[config.mk]
export PLATFORM = asap7
export DESIGN_NAME = dk_audio_mixer
export DESIGN_NICKNAME = d
export VERILOG_FILES = /design/src/rtl/dk_audio_pkg.sv /design/src/rtl/dk_dc_blocker.sv /design/src/rtl/dk_audio_mixer.sv
export SDC_FILE = /design/constraint.sdc
export NUM_CORES = 1
export LEC_CHECK = 0
export ABC_AREA = 1
export ABC_CLOCK_PERIOD_IN_PS = 1010
export BUFFER_PORTS_ARGS = -buffer_cell BUFx4_ASAP7_75t_R
export CAP_MARGIN = 30
export CORE_UTILIZATION = 30
export CORNER = TC
export CTS_CLUSTER_SIZE = 30
export DETAILED_ROUTE_END_ITERATION = 7
export SYNTH_ARGS = -nofsm -noshare
export SYNTH_HDL_FRONTEND = slang
export SYNTH_SLANG_ARGS = --single-unit
[constraint.sdc]
# times in ps, capacitances in fF
create_clock -name clk -period 1010 [get_ports clk]
set_clock_uncertainty 5 [all_clocks]
set_input_delay 303 -clock clk [delete_from_list [all_inputs] [get_ports clk]]
set_output_delay 303 -clock clk [all_outputs]
set_load 2 [all_outputs]
[src/rtl/dk_audio_pkg.sv]
// Shared types, constants and helpers for the DK audio mixer and its optional DC blocker.
package dk_audio_pkg;

    localparam int SAMPLE_W   = 16;
    localparam int GAIN_UNITY = 256;
    localparam int GAIN_W_DEF = 9;

    typedef logic [SAMPLE_W-1:0]   sample_t;
    typedef logic [GAIN_W_DEF-1:0] gain_t;

    typedef enum logic [1:0] {
        IDLE,
        ACC,
        SAT
    } mix_state_t;

    // Clamp an unsigned value to the 16-bit sample range.
    function automatic sample_t sat_u16(input logic [31:0] v);
        if (v > 32'd65535) begin
            return '1;
        end
        return v[SAMPLE_W-1:0];
    endfunction

endpackage

[src/rtl/dk_dc_blocker.sv]
// One-pole DC-blocking high-pass stage; only instantiated when AUDIO_MIXER_DC_BLOCK_EN is defined.
// Output is re-centred on 32768 and clamped to the unsigned 16-bit range.
module dk_dc_blocker
    import dk_audio_pkg::*;
#(
    parameter int DC_SHIFT = 10
) (
    input  logic    clk,
    input  logic    reset,
    input  logic    in_valid,
    input  sample_t in,
    output logic    out_valid,
    output sample_t out
);

    localparam logic signed [18:0] MID = 19'sd32768;

    sample_t            r_x_prev;
    logic signed [17:0] r_y_prev;
    logic signed [17:0] w_y;
    logic signed [18:0] w_sum;
    sample_t            w_clamped;

    assign w_y   = $signed({2'b00, in}) - $signed({2'b00, r_x_prev})
                 + r_y_prev - (r_y_prev >>> DC_SHIFT);
    assign w_sum = MID + {w_y[17], w_y};

    always_comb begin
        w_clamped = w_sum[15:0];
        if (w_sum < 0) begin
            w_clamped = '0;
        end else if (w_sum > 19'sd65535) begin
            w_clamped = '1;
        end
    end

    always_ff @(posedge clk) begin
        if (reset) begin
            r_x_prev  <= '0;
            r_y_prev  <= '0;
            out       <= '0;
            out_valid <= 1'b0;
        end else begin
            out_valid <= in_valid;
            if (in_valid) begin
                r_x_prev <= in;
                r_y_prev <= w_y;
                out      <= w_clamped;
            end
        end
    end

endmodule

[src/rtl/dk_audio_mixer.sv]
// Time-multiplexed gain mixer: one shared MAC walks NUM_CH snapshotted channels per strobe.
// Optional DC-blocking output stage enabled by defining AUDIO_MIXER_DC_BLOCK_EN.
module dk_audio_mixer
    import dk_audio_pkg::*;
#(
    parameter int NUM_CH   = 4,
    parameter int GAIN_W   = 9,
    parameter int DC_SHIFT = 10
) (
    input  logic                                clk,
    input  logic                                reset,
    input  logic                                audio_clk_en,
    input  logic [NUM_CH-1:0][SAMPLE_W-1:0]     inputs,
    input  logic [NUM_CH-1:0][GAIN_W-1:0]       gains,
    output logic [SAMPLE_W-1:0]                 out,
    output logic                                out_valid,
    output logic                                busy,
    output logic                                overrun
);

    localparam int IDX_W = $clog2(NUM_CH);
    localparam int ACC_W = SAMPLE_W + GAIN_W + $clog2(NUM_CH);
    localparam int RES_W = ACC_W - 8;

    if (NUM_CH < 2 || NUM_CH > 8 || DC_SHIFT < 1 || DC_SHIFT > 17) begin : g_bad_cfg
        $error("dk_audio_mixer: NUM_CH must be 2..8 and DC_SHIFT 1..17");
    end

    mix_state_t                          r_state;
    logic [IDX_W-1:0]                    r_idx;
    logic [ACC_W-1:0]                    r_acc;
    logic [NUM_CH-1:0][SAMPLE_W-1:0]     r_snap_in;
    logic [NUM_CH-1:0][GAIN_W-1:0]       r_snap_gain;
    sample_t                             r_mix;
    logic                                r_mix_valid;
    logic                                r_busy;
    logic                                r_overrun;

    logic [SAMPLE_W-1:0]                 w_ch_in   [NUM_CH];
    logic [GAIN_W-1:0]                   w_ch_gain [NUM_CH];
    logic [ACC_W-1:0]                    w_term;
    logic [RES_W-1:0]                    w_res;
    logic                                w_accept;

    for (genvar gi = 0; gi < NUM_CH; gi++) begin : g_chan
        assign w_ch_in[gi]   = r_snap_in[gi];
        assign w_ch_gain[gi] = r_snap_gain[gi];
    end

    assign w_accept = (r_state == IDLE) && audio_clk_en;
    assign w_term   = ACC_W'(w_ch_in[r_idx]) * ACC_W'(w_ch_gain[r_idx]);
    // Q1.8 gain: drop the 8 fractional bits (floor) before saturating.
    assign w_res    = r_acc[ACC_W-1:8];

    // Snapshot isolates the in-flight mix from later input/gain changes.
    always_ff @(posedge clk) begin
        if (w_accept) begin
            r_snap_in   <= inputs;
            r_snap_gain <= gains;
        end
    end

    always_ff @(posedge clk) begin
        if (reset) begin
            r_state     <= IDLE;
            r_idx       <= '0;
            r_acc       <= '0;
            r_mix       <= '0;
            r_mix_valid <= 1'b0;
            r_busy      <= 1'b0;
            r_overrun   <= 1'b0;
        end else begin
            r_mix_valid <= 1'b0;
            case (r_state)
                IDLE: begin
                    if (audio_clk_en) begin
                        r_state <= ACC;
                        r_acc   <= '0;
                        r_idx   <= '0;
                        r_busy  <= 1'b1;
                    end
                end
                ACC: begin
                    if (audio_clk_en) begin
                        r_overrun <= 1'b1;
                    end
                    r_acc <= r_acc + w_term;
                    r_idx <= r_idx + 1'b1;
                    if (r_idx == IDX_W'(NUM_CH - 1)) begin
                        r_state <= SAT;
                    end
                end
                SAT: begin
                    if (audio_clk_en) begin
                        r_overrun <= 1'b1;
                    end
                    r_mix       <= sat_u16(32'(w_res));
                    r_mix_valid <= 1'b1;
                    r_busy      <= 1'b0;
                    r_state     <= IDLE;
                end
                default: begin
                    r_state <= IDLE;
                end
            endcase
        end
    end

    assign busy    = r_busy;
    assign overrun = r_overrun;

`ifdef AUDIO_MIXER_DC_BLOCK_EN
    sample_t w_dc_out;
    logic    w_dc_valid;

    dk_dc_blocker #(
        .DC_SHIFT (DC_SHIFT)
    ) u_dc_blocker (
        .clk       (clk),
        .reset     (reset),
        .in_valid  (r_mix_valid),
        .in        (r_mix),
        .out_valid (w_dc_valid),
        .out       (w_dc_out)
    );

    assign out       = w_dc_out;
    assign out_valid = w_dc_valid;
`else
    assign out       = r_mix;
    assign out_valid = r_mix_valid;
`endif

endmodule

Yosys cells after proc, flatten, opt, wreduce, memory -nomap -nowiden
Cells that the tools add are included.
- bits in registers: 150
- input bits: 103
- output and inout port bits: 19
- word-level logic and storage cells: 56
- add/sub/neg operators: 2
- $mul: 1
- $lt $le $gt $ge: 2
- equal/unequal tests: 5
- mux-type cells: 21
- bitwise operators: 1
- reductions and logical operators: 9
- operators by type and width (cell ; count):
    $mux 16 ; 4
    $pmux 27 s2 ; 1
    $bmux 16 s2 ; 1
    $add 27x25->27 ; 1
    $mux 27 ; 1
    $mul 16x9->25 ; 1
    $gt 19x16->1 const B ; 1
    $bmux 9 s2 ; 1
    $mux 9 ; 2
    $pmux 2 s2 ; 2
    $reduce_and 2->1 ; 4
    $mux 2 ; 3
    $mux 1 ; 5
    $eq 2x2->1 const B ; 2
    $ne 2x2->1 const B ; 2
    $reduce_bool 2->1 ; 2
    $ge 3x3->1 const B ; 1
    $not 2->3 ; 1
    $add 2x1->2 const B ; 1
    $eq 2x1->1 const B ; 1
    $logic_not 2->1 ; 1
    $pmux 1 s2 ; 1
    $reduce_or 2->1 ; 1
    $logic_and 1x1->1 ; 1

Depth between registers and ports, before layout
Gate-level depths: netlist of the first run.
- depth in word-level cells: 7
- gate-level depth with buffers: 33
- depth with buffers taken out: 30

Worst setup path after synthesis of the first run
No wires, ideal clock.
- path kind: flip-flop to flip-flop
- from: register r_idx[0]
- to: register r_acc[21]
- setup time: 17.3 ps
- data arrival time: 972.3 ps
- required time: 987.7 ps
- slack: 15.4 ps
- cell stages (with the launch flop): 32
- buffers on the path: 5
- period minus slack after synthesis: 994.6 ps
- cell sequence: DFFHQNx1 > BUFx12f > BUFx2 > BUFx2 > BUFx2 > AO21x1 > AO21x1 > AND2x2 > BUFx2 > NOR2x1 > FAx1 > INVx1 > FAx1 > INVx1 > FAx1 > INVx1 > FAx1 > INVx1 > FAx1 > XOR2x2 > AND2x2 > AO221x1 > AO21x1 > AO21x1 > AO21x1 > AO21x1 > AO21x1 > AO21x1 > AOI21x1 > OA21x2 > AO21x1 > AND2x2
- cells in the longest elaborated chain, start to end: 7
- elaborated cells on any way between the ends: 10
- those cells by class: 1 x add/sub; 1 x mul; 7 x mux; 1 x bitwise
- RTL lines (what ; RTL line ; RTL):
    from (decl) ; dk_audio_mixer.sv:30 ; logic [IDX_W-1:0] r_idx;
    from (signal assigned) ; dk_audio_mixer.sv:88 ; r_idx <= r_idx + 1'b1;
    $not 2->3 (not written as such) * ; dk_audio_mixer.sv:51 ; assign w_term = ACC_W'(w_ch_in[r_idx]) * ACC_W'(w_ch_gain[r_idx]);
    $bmux 16 s2 or $bmux 9 s2 (tied branches) ; dk_audio_mixer.sv:51 ;
    $mux 16 (not written as such) or $mux 9 (tied branches) (2 in a row) ; dk_audio_mixer.sv:51 ;
    $mul 16x9->25 * ; dk_audio_mixer.sv:51 ;
    $add 27x25->27 * ; dk_audio_mixer.sv:87 ; r_acc <= r_acc + w_term;
    $pmux 27 s2 * ; dk_audio_mixer.sv:74 ; case (r_state)
    to (signal assigned) ; dk_audio_mixer.sv:87 ;
    to (decl) ; dk_audio_mixer.sv:31 ; logic [ACC_W-1:0] r_acc;
Mark *: on every way between the ends. The rest lies on a longest branch, timed or not. The select of a mux whose other input is x is not followed.
A chain may end at the register's enable or synchronous reset.

Worst setup path in the final report of the first run
Ends and elaborated chain as after synthesis.

==> results of run 1 <==
[Yosys cell counts (all sizes together) (18+ instances only)]
library cell	number
AND3	18
AO21	195
DFFHQN	150
XOR2	40
BUF	64
OAI21	60
INV	273
NAND2	79
FA	116
NOR2	248
AOI21	51
AND2	110
[metrics by stage]
step	instances	area (um^2)	util	TNS, ps
finish	1773	195	0.343	0
global route	1773	195	0.343	-1.76
CTS	1769	195	0.342	0
detailed placement	1739	186	0.328	0
global placement	1739	186	0.328	0
floorplan	1486	172	-	0
[flip-flops by register name, summed over array words and instances, names as in the netlist]
register	cells
r_idx	2
out_valid	1
overrun	1
out	16
r_snap_in	64
r_state	2
r_acc	27
r_snap_gain	36
busy	1
[what timing repair did]
action | CTS | global route
endpoints found under the setup margin | 0 | 2
hold buffers | 0 | 0
setup buffers | 0 | 4
gates resized for setup | 0 | 5
[logic make-up after synthesis]
kind of cell	after synthesis
flip-flops	150
AO/OA/AOI/OAI	370
buffers and inverters	337
XOR/XNOR	45
AND/OR/NAND/NOR	468
adder cells (fa/ha/maj)	116
[critical path, cell delays in order (launching register included)]
cell and delay, ps:
DFFHQNx2 68, BUFx10 41, AO21x1 34, AO21x1 22
AND2x2 37, NOR2x1 22, FAx1 50, INVx1 20
FAx1 41, INVx1 19, FAx1 50, INVx1 22
FAx1 60, INVx1 22, FAx1 65, XOR2x2 44
AND2x2 26, AO221x1 32, AO21x1 32, AO21x1 32
AO21x1 33, AO21x1 30, AO21x1 28, AO21x1 28
AOI21x1 13, OA21x2 26, AO21x1 15, AND2x2 21
[routing by layer]
layer / vias to the layer above / part of all wire / global-route usage
M3: 557 / 0.47 / 0.128
M5: 4 / 0.021 / 0.0156
M6: 0 / 0.00083 / 0
M4: 84 / 0.086 / 0.0238
M2: 6294 / 0.42 / 0.166
M7: - / 0 / 0
M1: 4561 / - / -
[cell type report]
class	count	area (um^2)	share of cell area
Clock buffer	22	7.03	0.0360
Inverter	273	12.1	0.0620
Sequential cell	150	43.8	0.224
Clock inverter	8	1.30	0.00665
Tap cell	176	5.13	0.0263
Timing Repair Buffer	145	14.9	0.0763
Multi-Input combinational cell	999	111	0.568
[path summary, 6_finish.rpt]
kind              startpoint         to  slack [ps]  depth (start not counted)
hold / removal     r_acc[12]     out[4]          59                          2
hold reg to reg    r_acc[12]     out[4]          59                          2
setup reg to reg    r_idx[0]  r_acc[21]          34                         27
setup / recovery    r_idx[0]  r_acc[21]          34                         27
==> impl_metrics.tcl, run 1 <==
set metrics [dict create \
    nets 1805 \
    hpwl_um 2990 \
    crit_path_start_kind "flop" \
    crit_type "reg -> reg" \
    gp_congestion 0.564 \
    clock-sinks 150 \
    first_pass_iters 4 \
    yosys-top-cells-area "DFFHQNx1 25%, FAx1 14%, NOR2x1 12%" \
    via_per_inst 6.49 \
    cp-end-kind "flop" \
    synthArstFlopShare 0 \
    track_usage 0.0683 \
    grt_pass1_wl_um 5850 \
    syn_to_final_growth_pct 13.4 \
    setup_viol 0 \
    final_common_cell "INVx1" \
    htreeDepth 4 \
    clk_latency_ps 86 \
    io_buffers 121 \
    crit_path_max_fanout 56 \
    antenna_cells 0 \
    syn_nets 1705 \
    rows 88 \
    synthSimpleGateAreaFrac 0.243 \
    fmax_ghz 1.02 \
    core_area_um2 568 \
    worst_pin_slew_ps 329 \
    status "finished, violations left" \
    vias 11500 \
    slew_violations 28 \
    overflow 0 \
    syn_area_um2 172 \
    m4_length_um 311 \
    drt_iter0_drc 286 \
    min_path_type "reg -> reg" \
    die_w_um 26.0 \
    relSlewSlack -0.0282 \
    min_period_over_period 0.966 \
    final_cell_mix "267 x INVx1, 241 x NOR2x1, 195 x AO21x1" \
    ys_seq_area_frac 0.254 \
    yosysUniqueCellTypes 34 \
    finalCriticalPeriod_ps 976 \
    whs_ps 58.9 \
    synth-xor-area-share 0.0419 \
    start_util 0.303 \
    grt_pass1_vias 11100 \
    synth_fa_ha_area_frac 0.138 \
    die_area_um2 673 \
    failed_checks "max-slew violations" \
    num-fill-cells 2673 \
    grt_max_degree 159 \
    cts_tree "built" \
    synth_comb_area_leader "simple AND/OR/NAND/NOR gates" \
    drive_above_1_share 0.236 \
    synth-seq-cells 150 \
    cp.required_ps 1068 \
    syn_avg_cell_area_um2 0.116 \
    synthFlopType "DFFHQNx1" \
    die_h_um 26.0 \
    drv_cap 0 \
    m2_length_um 1540 \
    dr_wl_m3_um 1690 \
    yosys_warnings 1 \
    hold_viol_final 0 \
    worst_slack_ps 33.9 \
    synth_compound_area_frac 0.221 \
    cts_buffers 17 \
    critPathArrivalTime_ps 1034 \
    cts_buffer_depth 2 \
    syn_inst 1486 \
    routed_wl_um 3620 \
    drcViolationCount 0 \
    clockRootBuffer "BUFx8" \
    cts.reportedPaths.clkPinSlew_ps 13 \
    ant_nets 0 \
    yosys.area.top_type "DFFHQNx1" \
    synth_top_area_frac 0.254 \
    io_pins 122 \
    routedWlPerCell_um 2.04 \
    dpl_worst_slack_ps 19.9 \
]
Power of run 1 is left out: the tool's default activity adds up to more than one toggle a clock period on the data nets, which glitch-free logic cannot reach.
==> inputs of run 2 (changes only) <==
--- a/config.mk
+++ b/config.mk
@@ -6,13 +6,13 @@
 export NUM_CORES = 1
 export LEC_CHECK = 0
 export ABC_AREA = 1
-export ABC_CLOCK_PERIOD_IN_PS = 1010
 export BUFFER_PORTS_ARGS = -buffer_cell BUFx4_ASAP7_75t_R
 export CAP_MARGIN = 30
 export CORE_UTILIZATION = 30
 export CORNER = TC
 export CTS_CLUSTER_SIZE = 30
 export DETAILED_ROUTE_END_ITERATION = 7
+export PLACE_DENSITY = 0.55
 export SYNTH_ARGS = -nofsm -noshare
 export SYNTH_HDL_FRONTEND = slang
 export SYNTH_SLANG_ARGS = --single-unit
==> impl_metrics.tcl, run 2 (synthesis results as in run 1) <==
set metrics [dict create \
    rows 88 \
    min_period_over_period 0.967 \
    reg2reg_to "r_acc[21]" \
    nets 1806 \
    overflow 0 \
    gp_congestion 0.556 \
    regToRegSetupSlack_ps 33 \
    path_delay_family "compound AO/OA/AOI/OAI gates" \
    first_pass_iters 4 \
    cts_tree "built" \
    cts_buffers 17 \
    min_path_type "reg -> reg" \
    crit_start "r_idx[0]" \
    critPathArrivalTime_ps 1037 \
    die_area_um2 673 \
    hold_viol_final 0 \
    syn_to_final_growth_pct 13.3 \
    via_per_inst 6.56 \
    routedWlPerCell_um 2.08 \
    r2r_start "r_idx[0]" \
    crit_slowest_cell "FAx1" \
    rsz0062_at_grt "false" \
    m2_length_um 1630 \
    routed_wl_um 3690 \
    m2_usage 0.172 \
    crit_top_cell "AO21x1" \
    core_area_um2 568 \
    cp-end-kind "flop" \
    drive_above_1_share 0.236 \
    antenna_cells 0 \
    worst_pin_slew_ps 301 \
    crit_path_max_fanout 19 \
    drv_cap 0 \
    top_register "r_snap_in" \
    post_cts_resized 0 \
    ant_nets 0 \
    final_cell_mix "267 x INVx1, 241 x NOR2x1, 195 x AO21x1" \
    status "finished clean" \
    largestRegisters "r_snap_in: 64 flops, r_snap_gain: 36 flops, r_acc: 27 flops" \
    grtUsagem4 0.0260 \
    start_util 0.303 \
    num-fill-cells 2703 \
    crit_path_start_kind "flop" \
    path_buf_inv 3 \
    slew_violations 0 \
    finalCriticalPeriod_ps 977 \
    largest_reg_flops 64 \
    setup_viol 0 \
    cts_buffer_depth 2 \
    worstRegToRegCells 27 \
    clock-sinks 150 \
    grt_pass1_wl_um 5930 \
    register_area_um2 43.8 \
    endpoint "r_acc[21]" \
    grtUsagem3 0.129 \
    cp.required_ps 1071 \
    cts.reportedPaths.clkPinSlew_ps 14 \
    clockRootBuffer "BUFx8" \
    m4_length_um 299 \
    max_stage_delay_ps 78 \
    placed_cells 1743 \
    grt_max_degree 138 \
    vias 11600 \
    drt_iter0_drc 262 \
    clk_latency_ps 86 \
    top_usage_layer "M2" \
    fmax_ghz 1.02 \
    fin_util 0.343 \
    multi_input_area_um2 111 \
    die_w_um 26.0 \
    grt_pass1_vias 11200 \
    drcViolationCount 0 \
    tns_ps 0 \
    io_buffers 121 \
    htreeDepth 4 \
    track_usage 0.0697 \
    crit_type "reg -> reg" \
    die_h_um 26.0 \
    io_pins 122 \
    cp.depth 27 \
    dpl_cell_area_um2 187 \
    hpwl_um 3030 \
    final_common_cell "INVx1" \
    fin_cells 1776 \
    final_area_um2 195 \
    relSlewSlack 0.0579 \
    hold_depth 2 \
    dr_wl_m3_um 1700 \
]
run 2: changes by cell type in the layout (fill, tap and decap cells not counted), sizes merged:
cell,previous run,this run
INV,279,281
BUF,167,168
run 2: timing repair:
item                       CTS  global route
hold buffers                 0             0
setup buffers                0             1
setup endpoints to repair    0             1
run 2: cell type report:
type,count,area share
timing repair buffer,146,0.0760
multi-input combinational,999,0.568
clock inverter,10,0.00785
sequential,150,0.224
clock buffer,22,0.0354
tap,176,0.0263
inverter,273,0.0620
run 2: worst min path at each step:
stage | from | to | slack, ps
detailed placement | out[2] | out[2] | 61
finish | r_acc[12] | out[4] | 60
CTS | r_acc[12] | out[4] | 57
global placement | out[4] | out[4] | 61
floorplan | r_acc[8] | out[0] | 63
global route | r_acc[12] | out[4] | 62
run 2: stage by stage:
step,hold WS (ps),setup WS (ps)
detailed placement,61.5,37.9
CTS,56.6,36.9
floorplan,62.7,15.4
finish,60.0,33.1
global route,62.1,0.651
global placement,61.2,46.6
run 2: routing by layer:
metal | up-vias | part of all wire
M4 | 54 | 0.081
M1 | 4563 | -
M2 | 6522 | 0.44
M5 | 0 | 0.016
M6 | 0 | 0
M7 | - | 0
M3 | 509 | 0.46
run 2: tightest hold or removal path, cell delays in order (launching register included):
cell and delay [ps]:
DFFHQNx1 53, NAND2x1 10, AO22x1 19
Power of run 2 is left out for the same reason.
